===== config.mk =====
export PLATFORM = asap7
export DESIGN_NAME = memristor_bank_prog_flat
export DESIGN_NICKNAME = d
export VERILOG_FILES = /design/src/rtl/memristor_bank_prog_if.sv /design/src/rtl/memristor_bank_prog.sv /design/src/flat_wrapper.sv
export SDC_FILE = /design/constraint.sdc
export NUM_CORES = 1
export LEC_CHECK = 0
export BUFFER_PORTS_ARGS = -buffer_cell BUFx3_ASAP7_75t_R
export CAP_MARGIN = 20
export CORE_ASPECT_RATIO = 1.1
export CORE_MARGIN = 1
export CORE_UTILIZATION = 40
export CORNER = TC
export DETAILED_ROUTE_END_ITERATION = 8
export PLACE_DENSITY_LB_ADDON = 0.1
export SYNTH_ARGS = -nofsm -noshare
export SYNTH_HDL_FRONTEND = slang
export SYNTH_SLANG_ARGS = --single-unit

===== constraint.sdc =====
# times in ps, capacitances in fF
create_clock -name clk -period 3890 [get_ports clk]
set_input_delay 194.5 -clock clk [delete_from_list [all_inputs] [get_ports clk]]
set_output_delay 194.5 -clock clk [all_outputs]
set_load 0.5 [all_outputs]

===== src/rtl/memristor_bank_prog_if.sv =====
// Command/response bus between the crossbar controller (master) and the
// memristor bank programmer (slave).
interface memristor_bank_prog_if #(
  parameter int unsigned N_CH  = 8,
  parameter int unsigned R_W   = 16,
  parameter int unsigned AMP_W = 4,
  parameter int unsigned CNT_W = 8
);
  localparam int unsigned ChW = (N_CH > 1) ? $clog2(N_CH) : 1;

  logic             cmd_valid;
  logic             cmd_ready;
  logic [1:0]       cmd_op;
  logic [ChW-1:0]   cmd_ch;
  logic [AMP_W-1:0] cmd_amp;
  logic [CNT_W-1:0] cmd_npulse;
  logic [R_W-1:0]   cmd_target;

  logic             rsp_valid;
  logic             rsp_ready;
  logic [ChW-1:0]   rsp_ch;
  logic [R_W-1:0]   rsp_r;
  logic [CNT_W-1:0] rsp_pulses;
  logic             rsp_err;

  modport master (
    output cmd_valid, cmd_op, cmd_ch, cmd_amp, cmd_npulse, cmd_target, rsp_ready,
    input  cmd_ready, rsp_valid, rsp_ch, rsp_r, rsp_pulses, rsp_err
  );

  modport slave (
    input  cmd_valid, cmd_op, cmd_ch, cmd_amp, cmd_npulse, cmd_target, rsp_ready,
    output cmd_ready, rsp_valid, rsp_ch, rsp_r, rsp_pulses, rsp_err
  );
endinterface


===== src/rtl/memristor_bank_prog.sv =====
// Memristor bank programmer: quantised resistance state for N_CH channels,
// driven by read / SET / RESET / init commands. SET/RESET pulses move the
// state by an amount proportional to the remaining headroom, scaled by the
// amplitude above threshold, and clamped to [R_MIN, R_MAX].
// Optional program-and-verify early stop: define MEMRISTOR_BANK_VERIFY_EN.
module memristor_bank_prog #(
  parameter int unsigned N_CH    = 8,
  parameter int unsigned R_W     = 16,
  parameter int unsigned AMP_W   = 4,
  parameter int unsigned CNT_W   = 8,
  parameter int unsigned PW_CYC  = 4,
  parameter int unsigned R_MIN   = 4096,
  parameter int unsigned R_MAX   = 61440,
  parameter int unsigned R_INIT  = 40000,
  parameter int unsigned V_TH    = 2,
  parameter int unsigned SHIFT_P = 4,
  parameter int unsigned SHIFT_N = 5
) (
  input  logic                       clk,
  input  logic                       rst_n,
  memristor_bank_prog_if.slave       bus,
  output logic                       pulse_active_o,
  output logic                       busy_o
);

  localparam int unsigned ChW = (N_CH > 1) ? $clog2(N_CH) : 1;
  localparam int unsigned PrW = R_W + AMP_W;
  localparam int unsigned PwW = (PW_CYC > 1) ? $clog2(PW_CYC) : 1;

  localparam logic [R_W-1:0]   RMin   = R_W'(R_MIN);
  localparam logic [R_W-1:0]   RMax   = R_W'(R_MAX);
  localparam logic [R_W-1:0]   RInit  = R_W'(R_INIT);
  localparam logic [AMP_W-1:0] VTh    = AMP_W'(V_TH);
  localparam logic [PwW-1:0]   PwLast = PwW'(PW_CYC - 1);

  localparam logic [1:0] OpRead  = 2'b00;
  localparam logic [1:0] OpSet   = 2'b01;
  localparam logic [1:0] OpReset = 2'b10;
  localparam logic [1:0] OpInit  = 2'b11;

  typedef enum logic [1:0] {StIdle, StPulse, StUpdate, StResp} state_e;

  state_e           state_q, state_d;
  logic [R_W-1:0]   r_q [N_CH];
  logic [R_W-1:0]   r_d [N_CH];
  logic [1:0]       op_q, op_d;
  logic [ChW-1:0]   ch_q, ch_d;
  logic [AMP_W-1:0] amp_q, amp_d;
  logic [CNT_W-1:0] npulse_q, npulse_d;
  logic [CNT_W-1:0] cnt_q, cnt_d;
  logic [PwW-1:0]   pw_q, pw_d;
  logic             rsp_err_q, rsp_err_d;
  logic [ChW-1:0]   rsp_ch_q, rsp_ch_d;
  logic [R_W-1:0]   rsp_r_q, rsp_r_d;
  logic [CNT_W-1:0] rsp_pulses_q, rsp_pulses_d;

  function automatic logic ch_in_range(input logic [ChW-1:0] ch);
    return 32'(ch) < N_CH;
  endfunction

  // Update law for the latched channel; only consumed in StUpdate.
  logic [ChW-1:0]   cur_idx;
  logic [R_W-1:0]   cur_r;
  logic [R_W-1:0]   head;
  logic [R_W-1:0]   r_new;
  logic [AMP_W-1:0] k;
  logic [PrW-1:0]   prod;
  logic [PrW-1:0]   delta;

  always_comb begin
    cur_idx = ch_in_range(ch_q) ? ch_q : '0;
    cur_r   = r_q[cur_idx];
    k       = (amp_q > VTh) ? amp_q - VTh : '0;
    if (op_q == OpSet) begin
      head = (cur_r > RMin) ? cur_r - RMin : '0;
    end else begin
      head = (cur_r < RMax) ? RMax - cur_r : '0;
    end
    prod  = PrW'(head) * PrW'(k);
    delta = (op_q == OpSet) ? (prod >> SHIFT_P) : (prod >> SHIFT_N);
    // Any above-threshold pulse moves the state by at least one LSB.
    if (delta == '0) begin
      delta = PrW'(1);
    end
    if (k == '0) begin
      r_new = cur_r;
    end else if (delta >= PrW'(head)) begin
      r_new = (op_q == OpSet) ? RMin : RMax;
    end else if (op_q == OpSet) begin
      r_new = cur_r - R_W'(delta);
    end else begin
      r_new = cur_r + R_W'(delta);
    end
  end

  // Early-stop condition for program-and-verify.
  logic target_met;
`ifdef MEMRISTOR_BANK_VERIFY_EN
  logic [R_W-1:0] target_q;

  // Latch the verify target alongside the other command fields.
  always_ff @(posedge clk or negedge rst_n) begin
    if (!rst_n) begin
      target_q <= '0;
    end else if (state_q == StIdle && bus.cmd_valid) begin
      target_q <= bus.cmd_target;
    end
  end

  assign target_met = (op_q == OpSet) ? (r_new <= target_q) : (r_new >= target_q);
`else
  logic unused_target;
  assign unused_target = ^bus.cmd_target;
  assign target_met    = 1'b0;
`endif

  // Command decode, pulse timing and response capture.
  always_comb begin
    state_d      = state_q;
    r_d          = r_q;
    op_d         = op_q;
    ch_d         = ch_q;
    amp_d        = amp_q;
    npulse_d     = npulse_q;
    cnt_d        = cnt_q;
    pw_d         = pw_q;
    rsp_err_d    = rsp_err_q;
    rsp_ch_d     = rsp_ch_q;
    rsp_r_d      = rsp_r_q;
    rsp_pulses_d = rsp_pulses_q;

    unique case (state_q)
      StIdle: begin
        if (bus.cmd_valid) begin
          op_d         = bus.cmd_op;
          ch_d         = bus.cmd_ch;
          amp_d        = bus.cmd_amp;
          npulse_d     = bus.cmd_npulse;
          cnt_d        = '0;
          pw_d         = '0;
          rsp_ch_d     = bus.cmd_ch;
          rsp_pulses_d = '0;
          if (!ch_in_range(bus.cmd_ch)) begin
            rsp_err_d = 1'b1;
            rsp_r_d   = '0;
            state_d   = StResp;
          end else if ((bus.cmd_op == OpSet || bus.cmd_op == OpReset) &&
                       bus.cmd_npulse != '0) begin
            rsp_err_d = 1'b0;
            state_d   = StPulse;
          end else begin
            rsp_err_d = 1'b0;
            if (bus.cmd_op == OpInit) begin
              r_d[bus.cmd_ch] = RInit;
              rsp_r_d         = RInit;
            end else begin
              rsp_r_d = r_q[bus.cmd_ch];
            end
            state_d = StResp;
          end
        end
      end
      StPulse: begin
        if (pw_q == PwLast) begin
          pw_d    = '0;
          state_d = StUpdate;
        end else begin
          pw_d = pw_q + PwW'(1);
        end
      end
      StUpdate: begin
        r_d[cur_idx] = r_new;
        cnt_d        = cnt_q + CNT_W'(1);
        if (cnt_d == npulse_q || target_met) begin
          rsp_r_d      = r_new;
          rsp_pulses_d = cnt_d;
          state_d      = StResp;
        end else begin
          state_d = StPulse;
        end
      end
      StResp: begin
        if (bus.rsp_ready) begin
          state_d = StIdle;
        end
      end
      default: state_d = StIdle;
    endcase
  end

  // State registers; reset aborts any command in flight without a response.
  always_ff @(posedge clk or negedge rst_n) begin
    if (!rst_n) begin
      state_q      <= StIdle;
      for (int i = 0; i < N_CH; i++) begin
        r_q[i] <= RInit;
      end
      op_q         <= OpRead;
      ch_q         <= '0;
      amp_q        <= '0;
      npulse_q     <= '0;
      cnt_q        <= '0;
      pw_q         <= '0;
      rsp_err_q    <= 1'b0;
      rsp_ch_q     <= '0;
      rsp_r_q      <= '0;
      rsp_pulses_q <= '0;
    end else begin
      state_q      <= state_d;
      r_q          <= r_d;
      op_q         <= op_d;
      ch_q         <= ch_d;
      amp_q        <= amp_d;
      npulse_q     <= npulse_d;
      cnt_q        <= cnt_d;
      pw_q         <= pw_d;
      rsp_err_q    <= rsp_err_d;
      rsp_ch_q     <= rsp_ch_d;
      rsp_r_q      <= rsp_r_d;
      rsp_pulses_q <= rsp_pulses_d;
    end
  end

  // Outputs decoded directly from state and response registers.
  always_comb begin
    bus.cmd_ready  = (state_q == StIdle);
    bus.rsp_valid  = (state_q == StResp);
    bus.rsp_ch     = rsp_ch_q;
    bus.rsp_r      = rsp_r_q;
    bus.rsp_pulses = rsp_pulses_q;
    bus.rsp_err    = rsp_err_q;
    pulse_active_o = (state_q == StPulse);
    busy_o         = (state_q != StIdle);
  end

endmodule


===== src/flat_wrapper.sv =====
// flat-port wrapper written by rule: the top's interface ports become plain ports
module memristor_bank_prog_flat 
#(
  parameter int unsigned N_CH    = 8,
  parameter int unsigned R_W     = 16,
  parameter int unsigned AMP_W   = 4,
  parameter int unsigned CNT_W   = 8,
  parameter int unsigned PW_CYC  = 4,
  parameter int unsigned R_MIN   = 4096,
  parameter int unsigned R_MAX   = 61440,
  parameter int unsigned R_INIT  = 40000,
  parameter int unsigned V_TH    = 2,
  parameter int unsigned SHIFT_P = 4,
  parameter int unsigned SHIFT_N = 5
)
  (clk, rst_n, pulse_active_o, busy_o, bus_cmd_valid, bus_cmd_op, bus_cmd_ch, bus_cmd_amp, bus_cmd_npulse, bus_cmd_target, bus_rsp_ready, bus_cmd_ready, bus_rsp_valid, bus_rsp_ch, bus_rsp_r, bus_rsp_pulses, bus_rsp_err);
  memristor_bank_prog_if #(.N_CH(N_CH), .R_W(R_W), .AMP_W(AMP_W), .CNT_W(CNT_W)) bus_i ();
  input  logic clk;
  input  logic rst_n;
  output logic pulse_active_o;
  output logic busy_o;
  input wire logic [$bits(bus_i.cmd_valid)-1:0] bus_cmd_valid;
  input wire logic [$bits(bus_i.cmd_op)-1:0] bus_cmd_op;
  input wire logic [$bits(bus_i.cmd_ch)-1:0] bus_cmd_ch;
  input wire logic [$bits(bus_i.cmd_amp)-1:0] bus_cmd_amp;
  input wire logic [$bits(bus_i.cmd_npulse)-1:0] bus_cmd_npulse;
  input wire logic [$bits(bus_i.cmd_target)-1:0] bus_cmd_target;
  input wire logic [$bits(bus_i.rsp_ready)-1:0] bus_rsp_ready;
  output wire logic [$bits(bus_i.cmd_ready)-1:0] bus_cmd_ready;
  output wire logic [$bits(bus_i.rsp_valid)-1:0] bus_rsp_valid;
  output wire logic [$bits(bus_i.rsp_ch)-1:0] bus_rsp_ch;
  output wire logic [$bits(bus_i.rsp_r)-1:0] bus_rsp_r;
  output wire logic [$bits(bus_i.rsp_pulses)-1:0] bus_rsp_pulses;
  output wire logic [$bits(bus_i.rsp_err)-1:0] bus_rsp_err;
  assign bus_i.cmd_valid = bus_cmd_valid;
  assign bus_i.cmd_op = bus_cmd_op;
  assign bus_i.cmd_ch = bus_cmd_ch;
  assign bus_i.cmd_amp = bus_cmd_amp;
  assign bus_i.cmd_npulse = bus_cmd_npulse;
  assign bus_i.cmd_target = bus_cmd_target;
  assign bus_i.rsp_ready = bus_rsp_ready;
  assign bus_cmd_ready = bus_i.cmd_ready;
  assign bus_rsp_valid = bus_i.rsp_valid;
  assign bus_rsp_ch = bus_i.rsp_ch;
  assign bus_rsp_r = bus_i.rsp_r;
  assign bus_rsp_pulses = bus_i.rsp_pulses;
  assign bus_rsp_err = bus_i.rsp_err;
  memristor_bank_prog #(.N_CH(N_CH), .R_W(R_W), .AMP_W(AMP_W), .CNT_W(CNT_W), .PW_CYC(PW_CYC), .R_MIN(R_MIN), .R_MAX(R_MAX), .R_INIT(R_INIT), .V_TH(V_TH), .SHIFT_P(SHIFT_P), .SHIFT_N(SHIFT_N)) u_core (.clk(clk), .rst_n(rst_n), .bus(bus_i), .pulse_active_o(pulse_active_o), .busy_o(busy_o));
endmodule

==> run_results.csv <==
group,metric,value,unit
global_route,grt_pass1_wl,9500,um
worst_hold_path,hold_path_end,"u_core.bus.rsp_pulses[5]",
cts,cts_resized,0,
timing,worst_pin_slew,232,ps
route,drt_iter0_drc,362,
global_route,grt_pass1_vias,15200,
floorplan,coreArea,566,um^2
critical_path,worstSetupStartpointType,"flop",
route,viasPerCell,8.77,
critical_path,reg2reg_to,"u_core.bus.rsp_r[13]",
timing,fin_tns_setup,0,ps
critical_path,arrival,1908,ps
synth,synth-seq-cells,181,
timing,clock_skew,18.1,ps
synth,synth_flop_cell,"DFFASRHQNx1",
synth,syn_area_per_cell,0.135,um^2
synth,yosysWarnings,1,
synth,synthTopCellsByArea,"DFFASRHQNx1, OAI22x1, AO21x1",
global_route,grt_max_degree,83,
worst_hold_path,hold_depth,1,
cts,htreeDepth,4,
finish,drive_gt1_share,30.5,%
critical_path,slowest_delay,156,ps
placed_design,portBuffers,51,
pwr,vdd_ir_drop_max,0.307,mV
cts,post-cts-setup-buffer-count,0,
timing,clock.fmax,0.540,GHz
floorplan,fp.dieH,27.1,um
synth,yosysTopAreaCellShare,29.9,%
finish,layout.nets,1906,
finish,nFillCells,2868,
synth,netlist_area,229,um^2
finish,seqCellArea,68.6,um^2
route,route.vias.total,17900,
pwr,p_leak,243,nW
placed_design,dp_hpwl,4620,um
route,ant_nets,0,
route,wl_per_cell,3.22,um
floorplan,die-width,24.8,um
floorplan,dieArea,673,um^2
finish,n_antenna_cell,0,
critical_path,crit_fanout,82,
floorplan,rows,92,
synth,synth_most_common_cell,"DFFASRHQNx1",
synth,synth_common_cells,"DFFASRHQNx1, AO21x1, INVx1",
synth,synth_cell_types,52,
finish,areaGrowthSynthToFinish,7.16,%
worst_hold_path,hold_path.class,"flop to flop",
timing,max_slew_margin,27.6,%
critical_path,criticalPathCategory,"flop to flop",
synth,seq_area_frac_synth,29.9,%
pwr,p_per_area,442,mW/mm^2
critical_path,r2r_start,"u_core.ch_q[0]",
timing,hold_violations,0,
finish,multi_input_area,145,um^2
cts,clk_pin_slew,15,ps
cts,cts.sinks,181,
cts,cts_hold_buf,0,
placed_design,place_ws,2081,ps
route,drc,0,
status,status,"completed",
synth,syn_inst,1694,
cts,clockRootBuffer,"BUFx8",
critical_path,cp-end-kind,"flop",
floorplan,io_pins,69,
route,dr.pass1.iters,4,
synth,ys_async_sr_fraction,100,%
floorplan,initial_core_util,40.5,%
critical_path,cp.required,3947,ps
global_route,track_usage,11.6,%
timing,fin_crit,1851,ps
placed_design,place.gp.congestion,0.595,
cts,tritoncts,"built",
timing,finalSetupViolations,0,
global_route,overflow,0,
worst_hold_path,hold_start,"u_core.bus.rsp_pulses[5]",
critical_path,slowest_stage,"FAx1",
cts,clk_latency,91,ps
timing,finalMaxSlewViolations,0,
timing,period_share,47.6,%
cts,clockBufferDepth,2,
critical_path,reg2reg_depth,44,
route,finalWirelength,6560,um
critical_path,cp_common_cell,"AO211x2",
timing,rsz0062_at_grt,"false",
timing,timing.final.ws_setup,2039,ps
cts,cts_buffers,17,
flow_run,maxCapViolCount,0,
synth,yosysTopAreaCell,"DFFASRHQNx1",
critical_path,rrSetupSlack,2039,ps
==> state kept, by name, summed over array words and instances (netlist names) <==
name / flops
u_core.r_q: 128
u_core.bus.rsp_r: 16
u_core.bus.rsp_pulses: 8
u_core.cnt_q: 8
u_core.npulse_q: 8
u_core.amp_q: 4
u_core.ch_q: 3
u_core.op_q: 2
u_core.pw_q: 2
u_core.state_q: 2
==> metrics by stage <==
| stage | hold slack, ps | utilization [%] | area, um^2 | std cells | total power, W |
|---|---|---|---|---|---|
| detailed placement | 56.9 | 42.2 | 239 | 2006 | 0.0000513 |
| global placement | 56.7 | 42.1 | 238 | 2004 | 0.0000513 |
| floorplan | 54.8 | - | 237 | 1874 | 0.0000489 |
| finish | 56.0 | 43.4 | 246 | 2038 | 0.000109 |
| global route | 58.3 | 43.4 | 246 | 2038 | 0.000111 |
| CTS | 56.6 | 43.4 | 246 | 2038 | 0.000109 |
==> metal layers <==
metal / vias to the layer above / wire, um / GRT usage, %
M7: - / 0 / 0
M6: 0 / 0 / 0
M5: 0 / 124 / 2.13
M4: 103 / 501 / 2.23
M3: 1080 / 3410 / 24.5
M2: 10500 / 2530 / 27.3
M1: 6158 / - / -
==> placed cells by master (no fill, tap or decap), types with 33 or more instances in the layout <==
cell / count
DFFASRHQNx1: 181
TIEHIx1: 181
AO21x1: 139
INVx1: 138
AND2x2: 104
OAI22x1: 98
NAND2x1: 97
NOR2x1: 85
OA21x2: 76
OA22x2: 71
OR3x1: 69
BUFx3: 58
XNOR2x2: 48
AND3x1: 43
OA211x2: 42
OR2x2: 41
OAI21x1: 37
AOI22x1: 33
XOR2x2: 33
==> logic make-up (layout without fill, tap and decap cells) <==
family                   count (synthesis)  after routing  synth area share, %
flip-flops                             181            181                 29.9
XOR/XNOR                                86             86                 6.05
buffers and inverters                  255            235                 6.92
adder cells (fa/ha/maj)                 47             47                 3.58
other                                    2            182               0.0381
AO/OA/AOI/OAI                          621            621                 33.5
AND/OR/NAND/NOR                        502            502                 20.0
==> where the power goes <==
part | switching, W | leakage (nW) | internal, W
clock | 0.0000265 | 10.4 | 0.0000317
combinational | 0.00000448 | 198 | 0.00000232
sequential | 0 | 34.9 | 0.0000433
==> how the worst max path moves through the flow <==
stage,slack [ps],startpoint,to,cells past startpoint
after floorplan,2347,u_core.ch_q[0],u_core.bus.rsp_r[11],52
after global placement,2078,u_core.ch_q[0],u_core.bus.rsp_r[9],42
after detailed placement,2081,u_core.ch_q[0],u_core.bus.rsp_r[9],42
after CTS,2066,u_core.ch_q[0],u_core.bus.rsp_r[13],44
after global routing,1993,u_core.ch_q[0],u_core.bus.rsp_r[13],44
final,2039,u_core.ch_q[0],u_core.bus.rsp_r[13],44
==> area by class of cell <==
cell class                 count  share of cell area, %
clock buffer                  18                   2.19
timing repair buffer          62                   2.31
multi-input combinational   1256                   58.9
inverter                     141                   2.56
clock inverter                14                  0.688
tie                          182                   3.24
tap                          184                   2.18
sequential                   181                   27.9
==> critical path: cells and delay by family (launching register included) <==
family | cells | cell delay, ps
buffers and inverters | 4 | 190
AO/OA/AOI/OAI | 19 | 615
flip-flops | 1 | 58
AND/OR/NAND/NOR | 16 | 598
adder cells (fa/ha/maj) | 3 | 234
XOR/XNOR | 2 | 74
(Power assumes the default switching activity.)
